`config.mk`:
```
export PLATFORM = ihp-sg13g2
export DESIGN_NAME = uart_rx_fifo_flat
export DESIGN_NICKNAME = d
export VERILOG_FILES = /design/src/rtl/uart_rx_fifo_if.sv /design/src/rtl/uart_rx_fifo.sv /design/src/flat_wrapper.sv
export SDC_FILE = /design/constraint.sdc
export NUM_CORES = 1
export LEC_CHECK = 0
export ABC_AREA = 1
export BUFFER_PORTS_ARGS = -buffer_cell sg13g2_buf_2
export CORE_MARGIN = 22
export CORE_UTILIZATION = 40
export DETAILED_ROUTE_END_ITERATION = 8
export GPL_ROUTABILITY_DRIVEN = 0
export GPL_TIMING_DRIVEN = 0
export SYNTH_ARGS = -nofsm -noshare
export SYNTH_HDL_FRONTEND = slang
export SYNTH_SLANG_ARGS = --single-unit
```
`constraint.sdc`:
```
create_clock -name clk -period 3.4 [get_ports clk]
set_clock_uncertainty 0.05 [all_clocks]
set_input_delay 0.17 -clock clk [delete_from_list [all_inputs] [get_ports clk]]
set_output_delay 0.17 -clock clk [all_outputs]
set_load 0.03 [all_outputs]
```
`src/rtl/uart_rx_fifo_if.sv`:
```
// rtl/uart_rx_fifo_if.sv - receiver capture and host read signals of the UART RX FIFO
interface uart_rx_fifo_if #(
    parameter int DATA_W = 8,
    parameter int ADDR_W = 4
);
    logic              rx_flag;
    logic [DATA_W-1:0] Rx_Data;
    logic              parity_error;
    logic              rx_flag_clr;
    logic              rd_en;
    logic [DATA_W-1:0] rd_data;
    logic              rd_perr;
    logic              empty;
    logic              full;
    logic [ADDR_W:0]   count;
    logic              overrun;
    logic              overrun_clr;

    // FIFO side
    modport slave (
        input  rx_flag, Rx_Data, parity_error, rd_en, overrun_clr,
        output rx_flag_clr, rd_data, rd_perr, empty, full, count, overrun
    );

    // receiver/host side
    modport master (
        output rx_flag, Rx_Data, parity_error, rd_en, overrun_clr,
        input  rx_flag_clr, rd_data, rd_perr, empty, full, count, overrun
    );
endinterface

```
`src/rtl/uart_rx_fifo.sv`:
```
// rtl/uart_rx_fifo.sv - UART receive buffer: captures flagged bytes into a FWFT FIFO
module uart_rx_fifo #(
    parameter int DATA_W = 8,
    parameter int DEPTH  = 16,
    parameter int ADDR_W = 4
) (
    input  logic            clk,
    input  logic            nrst,
    uart_rx_fifo_if.slave   rx_if
);
    typedef enum logic [1:0] {IDLE, CLR, WAIT_LOW} state_t;

    localparam logic [ADDR_W:0] DEPTH_C = (ADDR_W+1)'(DEPTH);

    state_t              state_q;
    logic                clr_q;
    logic [DATA_W:0]     mem [DEPTH];
    logic [ADDR_W-1:0]   wr_ptr_q, wr_ptr_d;
    logic [ADDR_W-1:0]   rd_ptr_q, rd_ptr_d;
    logic [ADDR_W:0]     count_q, count_d;
    logic                empty_q, full_q;
    logic                overrun_q, overrun_d;
    logic                capture, pop, wr;
    logic [DATA_W:0]     head;

    // Capture decision, write/pop qualification and next pointer/count/overrun values
    always_comb begin
        capture   = (state_q == IDLE) && rx_if.rx_flag;
        pop       = rx_if.rd_en && !empty_q;
        // a full FIFO still accepts the byte when the head leaves on the same edge
        wr        = capture && ((count_q < DEPTH_C) || pop);
        wr_ptr_d  = wr  ? wr_ptr_q + ADDR_W'(1) : wr_ptr_q;
        rd_ptr_d  = pop ? rd_ptr_q + ADDR_W'(1) : rd_ptr_q;
        count_d   = count_q;
        case ({wr, pop})
            2'b10:   count_d = count_q + (ADDR_W+1)'(1);
            2'b01:   count_d = count_q - (ADDR_W+1)'(1);
            default: count_d = count_q;
        endcase
        overrun_d = overrun_q;
        if (capture && !wr) begin
            overrun_d = 1'b1;
        end else if (rx_if.overrun_clr) begin
            overrun_d = 1'b0;
        end
    end

    // Capture FSM: one capture per rx_flag assertion, one-cycle clear pulse, then wait for the flag to drop
    always_ff @(posedge clk) begin
        if (!nrst) begin
            state_q <= IDLE;
            clr_q   <= 1'b0;
        end else begin
            case (state_q)
                IDLE: begin
                    clr_q <= 1'b0;
                    if (rx_if.rx_flag) begin
                        state_q <= CLR;
                        clr_q   <= 1'b1;
                    end
                end
                CLR: begin
                    state_q <= WAIT_LOW;
                    clr_q   <= 1'b0;
                end
                WAIT_LOW: begin
                    clr_q <= 1'b0;
                    if (!rx_if.rx_flag) begin
                        state_q <= IDLE;
                    end
                end
                default: begin
                    state_q <= IDLE;
                    clr_q   <= 1'b0;
                end
            endcase
        end
    end

    // Pointer, occupancy and status registers; empty/full follow the next count
    always_ff @(posedge clk) begin
        if (!nrst) begin
            wr_ptr_q  <= '0;
            rd_ptr_q  <= '0;
            count_q   <= '0;
            empty_q   <= 1'b1;
            full_q    <= 1'b0;
            overrun_q <= 1'b0;
        end else begin
            wr_ptr_q  <= wr_ptr_d;
            rd_ptr_q  <= rd_ptr_d;
            count_q   <= count_d;
            empty_q   <= (count_d == '0);
            full_q    <= (count_d == DEPTH_C);
            overrun_q <= overrun_d;
        end
    end

    // Entry storage, deliberately not reset
    always_ff @(posedge clk) begin
        if (wr) begin
            mem[wr_ptr_q] <= {rx_if.parity_error, rx_if.Rx_Data};
        end
    end

    assign head              = mem[rd_ptr_q];
    assign rx_if.rd_data     = empty_q ? '0 : head[DATA_W-1:0];
    assign rx_if.rd_perr     = !empty_q && head[DATA_W];
    assign rx_if.rx_flag_clr = clr_q;
    assign rx_if.empty       = empty_q;
    assign rx_if.full        = full_q;
    assign rx_if.count       = count_q;
    assign rx_if.overrun     = overrun_q;
endmodule

```
`src/flat_wrapper.sv`:
```
// flat-port wrapper written by rule: the top's interface ports become plain ports
module uart_rx_fifo_flat 
#(
    parameter int DATA_W = 8,
    parameter int DEPTH  = 16,
    parameter int ADDR_W = 4
)
  (clk, nrst, rx_if_rx_flag, rx_if_Rx_Data, rx_if_parity_error, rx_if_rd_en, rx_if_overrun_clr, rx_if_rx_flag_clr, rx_if_rd_data, rx_if_rd_perr, rx_if_empty, rx_if_full, rx_if_count, rx_if_overrun);
  uart_rx_fifo_if #(.DATA_W(DATA_W), .ADDR_W(ADDR_W)) rx_if_i ();
  input  logic clk;
  input  logic nrst;
  input wire logic [$bits(rx_if_i.rx_flag)-1:0] rx_if_rx_flag;
  input wire logic [$bits(rx_if_i.Rx_Data)-1:0] rx_if_Rx_Data;
  input wire logic [$bits(rx_if_i.parity_error)-1:0] rx_if_parity_error;
  input wire logic [$bits(rx_if_i.rd_en)-1:0] rx_if_rd_en;
  input wire logic [$bits(rx_if_i.overrun_clr)-1:0] rx_if_overrun_clr;
  output wire logic [$bits(rx_if_i.rx_flag_clr)-1:0] rx_if_rx_flag_clr;
  output wire logic [$bits(rx_if_i.rd_data)-1:0] rx_if_rd_data;
  output wire logic [$bits(rx_if_i.rd_perr)-1:0] rx_if_rd_perr;
  output wire logic [$bits(rx_if_i.empty)-1:0] rx_if_empty;
  output wire logic [$bits(rx_if_i.full)-1:0] rx_if_full;
  output wire logic [$bits(rx_if_i.count)-1:0] rx_if_count;
  output wire logic [$bits(rx_if_i.overrun)-1:0] rx_if_overrun;
  assign rx_if_i.rx_flag = rx_if_rx_flag;
  assign rx_if_i.Rx_Data = rx_if_Rx_Data;
  assign rx_if_i.parity_error = rx_if_parity_error;
  assign rx_if_i.rd_en = rx_if_rd_en;
  assign rx_if_i.overrun_clr = rx_if_overrun_clr;
  assign rx_if_rx_flag_clr = rx_if_i.rx_flag_clr;
  assign rx_if_rd_data = rx_if_i.rd_data;
  assign rx_if_rd_perr = rx_if_i.rd_perr;
  assign rx_if_empty = rx_if_i.empty;
  assign rx_if_full = rx_if_i.full;
  assign rx_if_count = rx_if_i.count;
  assign rx_if_overrun = rx_if_i.overrun;
  uart_rx_fifo #(.DATA_W(DATA_W), .DEPTH(DEPTH), .ADDR_W(ADDR_W)) u_core (.clk(clk), .nrst(nrst), .rx_if(rx_if_i));
endmodule
```
==> results.tsv, run 1 <==
metric	value	unit
status	finished, violations left	
failing checks	max-fanout violations	
element type at the critical path end	output pin	
worst setup path class	flip-flop to output pin	
Area Growth Syn to Fin	24.3	%
synthesized area	14800	sq um
total grt overflow	0	
final setup fails	0	
Worst path most repeated cell	buf_1	
worst-margin pin slew	345	ps
tapcell count	0	
WL per Instance	29.4	um
CTS tree	built	
Yosys cell types	26	
Pwr per Cell Area	315	nW/um^2
DR pass1 iterations	5	
Die W	236	um
drt total wl	37.3	mm
register clock-pin slew on the reported worst setup and hold paths	30	ps
Reg area	8180	sq um
Die H	236	um
Nets	1278	
Syn Area/Cell	15.8	sq um
clock latency on the worst-skew pair	370	ps
H-tree depth	5	
multi-input logic area	5670	sq um
post-route minimum period	2350	ps
CTS buffer count	49	
most frequent cells after synthesis	nand2_1, dfrbpq_1, o21ai_1, nand2b_1, nand3_1	
Top Ports	32	
cts hold-fix bufs	4	
GRT Overall Usage	0.0904	
vias in the first global route	7412	
final core occ	0.508	
Crit-path slowest cell	buf_1	
Initial Utilization	0.408	
Worst Path Arrival	2130	ps
Reg2Reg Setup Slack	1310	ps
max-fanout violation count	1	
Root Driver	buf_8	
Clock Tree Buf Depth	3	
fillers	2118	
PnR worst setup slack	1050	ps
Hold Vio Cnt, Final	0	
Seq/Total Area, Yosys	0.552	
Setup TNS	0	ps
Rel. slew slack	0.862	
maxcap violations	0	
CTS resizes	0	
CP cell instances	buf_1 > buf_1 > buf_1 > buf_1 > nand2b_1 > nand3_1 > nand3_1 > nand3_1 > a21oi_1 > buf_2	
die area	55900	sq um
DRC Markers	0	
CP bufs+invs	5	
num rows	50	
Crit Path Max Fanout	8	
IO Port Bufs	31	
DR iter-0 viols	515	
ys flop type	dfrbpq_1	
Core Box Area	36300	sq um
largest net degree at the start of global routing	17	
most frequent cell after synthesis	nand2_1	
Hold Crit Class	input port to flip-flop	
antenna cell count	0	
static leakage	1210	nW
synthesis-stage register bit count	167	
pins over their slew limit	0	
clock sinks	167	
delay-heaviest family, CP	buffers and inverters	
Yosys top cell by area	dfrbpq_1	
DR vias	7358	
Post-Place Setup Slack	1310	ps
layout cell share with drive strength beyond 1	0.102	
gate count of the mapped netlist	941	
WP data required	3180	ps
initial antenna violation count	0	
Design Power	0.00581	W
period utilization	0.691	
antenna violation net count after detailed routing	0	
Worst path max stage delay	260	ps
unrepaired setup endpoints after global routing	no	
main area contributors after synthesis	dfrbpq_1, o21ai_1, nand2_1	
first-pass GRT wire length	54.7	mm
share of the synthesized area in the top cell type	0.552	
hpwl dp	29.0	mm
Post-CTS Setup Bufs	0	
f_max	0.426	GHz
Yosys warning count	1	
maximum vdd drop	0.00529	V
post-DR vias/cell	5.80	
startpoint types	flip-flop	
[flip-flops by register name, summed over array words and instances (netlist names), named ones only]
register	cells
u_core.rx_if.count	5
u_core.mem	144
u_core.state_q	2
u_core.wr_ptr_q	4
u_core.rx_if.empty	1
u_core.rx_if.rx_flag_clr	1
u_core.rx_if.full	1
u_core.rx_if.overrun	1
u_core.rd_ptr_q	4
[metrics by stage]
step	cell area, sq um	std cells	hold WS (ps)
2_1_floorplan	16000	1107	189
3_3_place_gp	16300	1138	224
6_report	18400	1269	92.6
3_5_place_dp	16800	1209	229
5_1_grt	18400	1269	74.8
4_1_cts	18400	1269	61.3
[cell type report]
class	instances	area share
Buffer	71	0.0371
Inverter	47	0.0150
Multi-Input combinational cell	655	0.308
Timing Repair Buffer	106	0.0468
Sequential cell	167	0.444
Clock buffer	49	0.0816
Tie cell	167	0.0658
Clock inverter	7	0.00207
[power by group]
part / internal, W / switching, W
Sequential: 0.00295 / 0.0000799
Combinational: 0.000259 / 0.000456
Clock: 0.00140 / 0.000669
Total: 0.00461 / 0.00121
[cell usage in the layout, fill, tap and decap left out, drive strengths merged]
| master | count |
|---|---|
| a21oi | 35 |
| a221oi | 3 |
| a22oi | 1 |
| buf | 222 |
| dfrbpq | 167 |
| dlygate4sd3 | 4 |
| inv | 54 |
| nand2 | 183 |
| nand2b | 113 |
| nand3 | 111 |
| nand3b | 1 |
| nor2 | 29 |
| nor2b | 5 |
| nor3 | 9 |
| o21ai | 161 |
| tiehi | 167 |
| xnor2 | 4 |
[path summary, 6_finish.rpt]
kind              cells after the start               end               start
setup reg to reg                     17  u_core.mem[7][4]  u_core.rx_if.empty
hold / removal                        3  u_core.mem[4][7]    rx_if_Rx_Data[7]
setup / recovery                     10  rx_if_rd_data[5]           flip-flop
hold reg to reg                       2  u_core.mem[3][7]    u_core.mem[3][7]
[worst reg2reg max path, stage delays in order, from the launching register on]
cell,delay [ps]
dfrbpq_1,210
buf_16,100
nor2b_2,120
inv_4,50
nand2_2,40
inv_4,30
nor2_2,100
buf_1,210
inv_4,60
nor2_2,90
nand2_2,70
nor2_2,90
nand2_2,90
buf_8,100
buf_1,150
buf_8,110
buf_1,150
o21ai_1,130
[layer usage]
layer	routed length [um]	vias up	global-route usage
Metal5	33	-	0.0000626
Metal4	2760	4	0.00413
Metal3	16700	329	0.145
Metal2	17800	3293	0.221
Metal1	-	3732	-
[logic make-up (layout without fill, tap and decap cells)]
kind of cell              after synthesis  count (layout)  share of synthesized area
AOI/OAI and AO/OA                     200             200                      0.124
xor gates and xnor gates                4               4                    0.00392
buffers and inverters                 118             280                     0.0648
DFF                                   167             167                      0.552
other                                   1             167                   0.000490
and+or+nand+nor                       451             451                      0.255
Power figures use the tool's default switching activity.
==> run 2, diff against run 1 <==
==> constraint.sdc (replaced) <==
create_clock -name clk -period 2.2 [get_ports clk]
set_clock_uncertainty 0.05 [all_clocks]
set_input_delay 0.11 -clock clk [delete_from_list [all_inputs] [get_ports clk]]
set_output_delay 0.11 -clock clk [all_outputs]
set_load 0.03 [all_outputs]
==> run 2 against run 1 <==
Sequential power increased by 54%. Non-clock buffer count did not move. Setup slack got worse by 930 ps. Design area increased by 0.22%. Count of clock-buffer cells in the layout did not move. The flow still finishes with violations (max-fanout violations). Routed wire length increased by 0.30%.
==> results.tsv, run 2 (synthesis results as in run 1) <==
metric	value	unit	change
tapcell count	0		unchanged
H-tree depth	5		unchanged
R2R cell count	17		unchanged
sequential share of power	0.520		about the same
most common cell after layout, fill and taps aside	nand2_1		
most frequent cells in the layout	nand2_1, dfrbpq_1, tiehi, o21ai_1, nand2b_1		
WL per Instance	29.5	um	+0.30%
Pwr per Cell Area	487	nW/um^2	+54%
unrepaired setup endpoints after global routing	yes		
DRC Markers	0		unchanged
delay-heaviest family, CP	buffers and inverters		
largest net degree at the start of global routing	17		unchanged
num rows	50		unchanged
startpoint types	flip-flop		
max FFs per register	144		unchanged
layout cell share with drive strength beyond 1	0.110		+0.00788
Die H	236	um	unchanged
Core Box Area	36300	sq um	unchanged
worst-margin pin slew	355	ps	+9.73 ps
f_max	0.481	GHz	
Reg with most FFs	u_core.mem		
maxcap violations	0		unchanged
Design Power	0.00899	W	+55%
Hold Vio Cnt, Final	0		unchanged
Area Growth Syn to Fin	24.6	%	
Sw Ratio	0.208		+0.000522
Reg2Reg Setup Slack	180	ps	-1130 ps
failing checks	max-fanout violations		
Hold Path Stages	4		+1
Net Sw Power	0.00187	W	+55%
Crit-path slowest cell	dfrbpq_1		
Clock power frac	0.356		about the same
hold_sp	rx_if_rd_en		
element type at the critical path end	output pin		
GRT Overall Usage	0.0904		about the same
register clock-pin slew on the reported worst setup and hold paths	30	ps	about the same
first-pass GRT wire length	54.6	mm	about the same
fillers	2112		-0.28%
status	finished, violations left		
Post-Place Setup Slack	106	ps	-1200 ps
DR pass1 iterations	5		unchanged
CP cell instances	buf_1 > buf_2 > buf_1 > buf_2 > nand2b_1 > nand3_1 > nand3_1 > nand3_1 > a21oi_1 > buf_2		
antenna cell count	0		unchanged
period utilization	0.945		
Pint	0.00712	W	+55%
PnR worst setup slack	121	ps	-930 ps
post-DR vias/cell	5.84		+0.65%
Hold Crit Class	input port to flip-flop		
CTS tree	built		
die area	55900	sq um	unchanged
WP data required	2040	ps	-1140 ps
Crit Path Max Fanout	8		unchanged
Cell Area, Placed	16800	sq um	unchanged
final instance area	18500	sq um	+0.22%
DR iter-0 viols	479		-7.0%
Worst Path Arrival	1920	ps	-210 ps
max-fanout violation count	1		unchanged
Die W	236	um	unchanged
Clock Tree Buf Depth	3		unchanged
total grt overflow	0		unchanged
DR vias	7406		+0.65%
Root Driver	buf_8		
critical path depth	10		unchanged
antenna violation net count after detailed routing	0		unchanged
Worst path max stage delay	190	ps	-70 ps
hpwl dp	29.0	mm	unchanged
IO Port Bufs	31		unchanged
worst setup path class	flip-flop to output pin		
vias in the first global route	7414		+0.027%
maximum vdd drop	0.00801	V	+52%
drt total wl	37.4	mm	+0.30%
static leakage	1210	nW	about the same
post-route minimum period	2080	ps	
Initial Utilization	0.408		unchanged
clock latency on the worst-skew pair	370	ps	about the same
initial antenna violation count	0		unchanged
Nets	1278		unchanged
final setup fails	0		unchanged
clock sinks	167		unchanged
pins over their slew limit	0		unchanged
Rel. slew slack	0.858		-0.00388
Top Ports	32		unchanged
CTS buffer count	49		unchanged
CP bufs+invs	5		unchanged
r2r startpoint	u_core.rx_if.empty		
logic gate share of total power	0.124		about the same
## run 2: cell count changes in the layout (fill, tap and decap cells not counted)
cell	change
buf_1	-9
inv_2	+1
inv_1	-1
buf_2	+5
buf_4	+4
## run 2: power by group through the flow
stage | registers, W | logic (W) | clock network [W]
after floorplan | 0.00470 | 0.000696 | 0
after global placement | 0.00470 | 0.00103 | 0
after detailed placement | 0.00471 | 0.00109 | 0
after CTS | 0.00468 | 0.00110 | 0.00321
after global routing | 0.00470 | 0.00123 | 0.00335
final | 0.00468 | 0.00111 | 0.00320
## run 2: timing repair
| item | 4_1_cts | 5_1_grt |
|---|---|---|
| endpoints found under the hold margin | 13 | 0 |
| gates resized for setup | 4 | 10 |
| hold buffers | 4 | 0 |
| setup endpoints to repair | 5 | 21 |
| setup buffers | 0 | 0 |
## run 2: final cells by class
class	count	area (sq um)	share of cell area
flip-flops and latches	167	8180	0.443
multi-input cells	655	5670	0.307
clock buffers	49	1500	0.0814
tie cells	167	1210	0.0656
repair buffers	106	900	0.0487
plain buffers	71	684	0.0370
inverters	47	278	0.0150
clock inverters	7	38.1	0.00206
## run 2: worst min-delay path, delay by kind of cell
kind                   cells  cell delay, ps
AND/OR/NAND/NOR            3             260
buffers and inverters      1              60
## run 2: path summary, 6_finish.rpt
kind,to
min,u_core.rd_ptr_q[0]
max,rx_if_rd_data[6]
min reg2reg,u_core.mem[3][7]
max reg2reg,u_core.mem[7][4]
## run 2: layer usage
metal	global-route usage	wire [um]
Metal5	0.0000626	61
Metal4	0.00405	2610
Metal3	0.145	16600
Metal2	0.221	18100
## run 2: stage by stage
stage	hold slack (ps)	instances	util	setup TNS [ps]
global route	14.8	1269	0.509	-41.3
global placement	224	1138	0.449	0
detailed placement	229	1209	0.464	0
finish	34.9	1269	0.509	0
floorplan	129	1107	-	0
CTS	1.26	1269	0.508	0
==> run 3, diff against run 2 <==
--- a/config.mk
+++ b/config.mk
@@ -6,7 +6,7 @@
 export NUM_CORES = 1
 export LEC_CHECK = 0
 export ABC_AREA = 1
-export BUFFER_PORTS_ARGS = -buffer_cell sg13g2_buf_2
+export BUFFER_PORTS_ARGS = -buffer_cell sg13g2_buf_4
 export CORE_MARGIN = 22
 export CORE_UTILIZATION = 40
 export DETAILED_ROUTE_END_ITERATION = 8
==> run 3 against run 2 <==
The flow still finishes with violations (max-fanout violations). Routed wire length rose by 1.0%. Clock power barely moved. Non-clock buffer count did not move. Design area rose by 1.0%. Register-to-register slack barely moved. Fmax rose by 1.2%.
==> results.tsv, run 3 (synthesis results as in run 1) <==
metric	value	unit	change
Pint	0.00717	W	+0.66%
final core occ	0.514		+0.00520
maxcap violations	0		unchanged
sequential share of power	0.518		-0.002
Cell Area, Placed	17000	sq um	+1.0%
max FFs per register	144		unchanged
Die W	236	um	unchanged
most common cell after layout, fill and taps aside	nand2_1		
static leakage	1200	nW	-0.38%
layout cell share with drive strength beyond 1	0.113		+0.00315
DR pass1 iterations	5		unchanged
clock sinks	167		unchanged
DR iter-0 viols	453		-5.4%
first-pass GRT wire length	56.0	mm	+2.5%
CTS tree	built		
element type at the critical path end	output pin		
DR vias	7468		+0.84%
Hold Vio Cnt, Final	0		unchanged
IO Port Bufs	31		unchanged
hold_sp	rx_if_Rx_Data[0]		
hpwl dp	29.5	mm	+1.7%
Initial Utilization	0.408		unchanged
drt total wl	37.8	mm	+1.0%
largest net degree at the start of global routing	17		unchanged
most frequent cells in the layout	nand2_1, dfrbpq_1, tiehi, o21ai_1, nand2b_1		
Hold Crit Class	input port to flip-flop		
Pwr per Cell Area	485	nW/um^2	-0.46%
Core Box Area	36300	sq um	unchanged
unrepaired setup endpoints after global routing	no		
H-tree depth	5		unchanged
Rel. slew slack	0.873		+0.0147
f_max	0.487	GHz	+1.2%
Worst Path Arrival	1890	ps	-30 ps
Clock power frac	0.354		-0.002
antenna cell count	0		unchanged
worst-margin pin slew	318	ps	-37.0 ps
Root Driver	buf_8		
PnR worst setup slack	145	ps	+24.6 ps
period utilization	0.934		-0.0112
r2r startpoint	u_core.rx_if.empty		
Area Growth Syn to Fin	25.9	%	
pins over their slew limit	0		unchanged
clock latency on the worst-skew pair	380	ps	about the same
worst setup path class	flip-flop to output pin		
Post-Place Setup Slack	92.2	ps	-13.3 ps
Post-CTS Setup Bufs	0		unchanged
final instance area	18700	sq um	+1.0%
max-fanout violation count	1		unchanged
total grt overflow	0		unchanged
logic gate share of total power	0.128		+0.004
maximum vdd drop	0.00625	V	-22%
Reg with most FFs	u_core.mem		
vias in the first global route	7538		+1.7%
antenna violation net count after detailed routing	0		unchanged
Top Ports	32		unchanged
post-route minimum period	2050	ps	-24.6 ps
post-DR vias/cell	5.88		+0.84%
startpoint types	flip-flop		
failing checks	max-fanout violations		
initial antenna violation count	0		unchanged
Net Sw Power	0.00187	W	+0.19%
CTS buffer count	49		unchanged
WP data required	2040	ps	about the same
Clock Tree Buf Depth	3		unchanged
status	finished, violations left		
Nets	1278		unchanged
Die H	236	um	unchanged
final hold slack	41.2	ps	+6.36 ps
Sw Ratio	0.207		-0.000760
num rows	50		unchanged
final setup fails	0		unchanged
GRT Overall Usage	0.0919		+0.00159
Setup TNS	0	ps	unchanged
register clock-pin slew on the reported worst setup and hold paths	30	ps	about the same
tapcell count	0		unchanged
DRC Markers	0		unchanged
die area	55900	sq um	unchanged
WL per Instance	29.8	um	+1.0%
Crit Path Max Fanout	8		unchanged
run 3: worst max-delay path: stages, from the launching register on:
cell and delay (ps):
dfrbpq_1 180, buf_1 130, buf_1 250, inv_2 140, buf_1 120, buf_1 160, nand3_1 110, nand3_1 80
a21oi_1 170, buf_4 170
run 3: final cells by class:
type | instances | area [sq um]
Clock buffer | 49 | 1500
Inverter | 47 | 278
Timing Repair Buffer | 106 | 1080
Sequential cell | 167 | 8180
Clock inverter | 7 | 38.1
Multi-Input combinational cell | 655 | 5680
Fill cell | 2087 | 17600
Tie cell | 167 | 1210
Buffer | 71 | 686
run 3: through the flow:
| step | total power [W] | cells |
|---|---|---|
| finish | 0.00904 | 1269 |
| detailed placement | 0.00585 | 1209 |
| CTS | 0.00904 | 1269 |
| global placement | 0.00578 | 1138 |
| floorplan | 0.00540 | 1107 |
| global route | 0.00934 | 1269 |
run 3: timing repair:
item                       4_1_cts  5_1_grt
hold buffers                     4        0
gates resized for setup          3       16
hold endpoints to repair        13        0
setup endpoints to repair        5       16
run 3: worst paths after layout:
check / end / slack, ps / cells past startpoint
worst max-delay path: rx_if_rd_data[6] / 150 / 9
worst min-delay path: u_core.mem[3][0] / 40 / 3
worst max register to register: u_core.mem[7][8] / 170 / 17
worst min register to register: u_core.mem[7][6] / 230 / 2
run 3: power groups by stage:
stage	Combinational, W	Clock [W]	Sequential (W)
final	0.00116	0.00320	0.00469
after global routing	0.00128	0.00336	0.00471
after CTS	0.00114	0.00321	0.00469
after detailed placement	0.00113	0	0.00472
after global placement	0.00107	0	0.00471
after floorplan	0.000696	0	0.00470
run 3: per-layer routing:
metal	track usage	vias to the layer above	routed length [um]	share of wire
Metal4	0.00421	24	2440	0.065
Metal5	0.00106	-	294	0.0078
Metal3	0.146	323	16500	0.44
Metal2	0.226	3390	18500	0.49
Metal1	-	3731	-	-
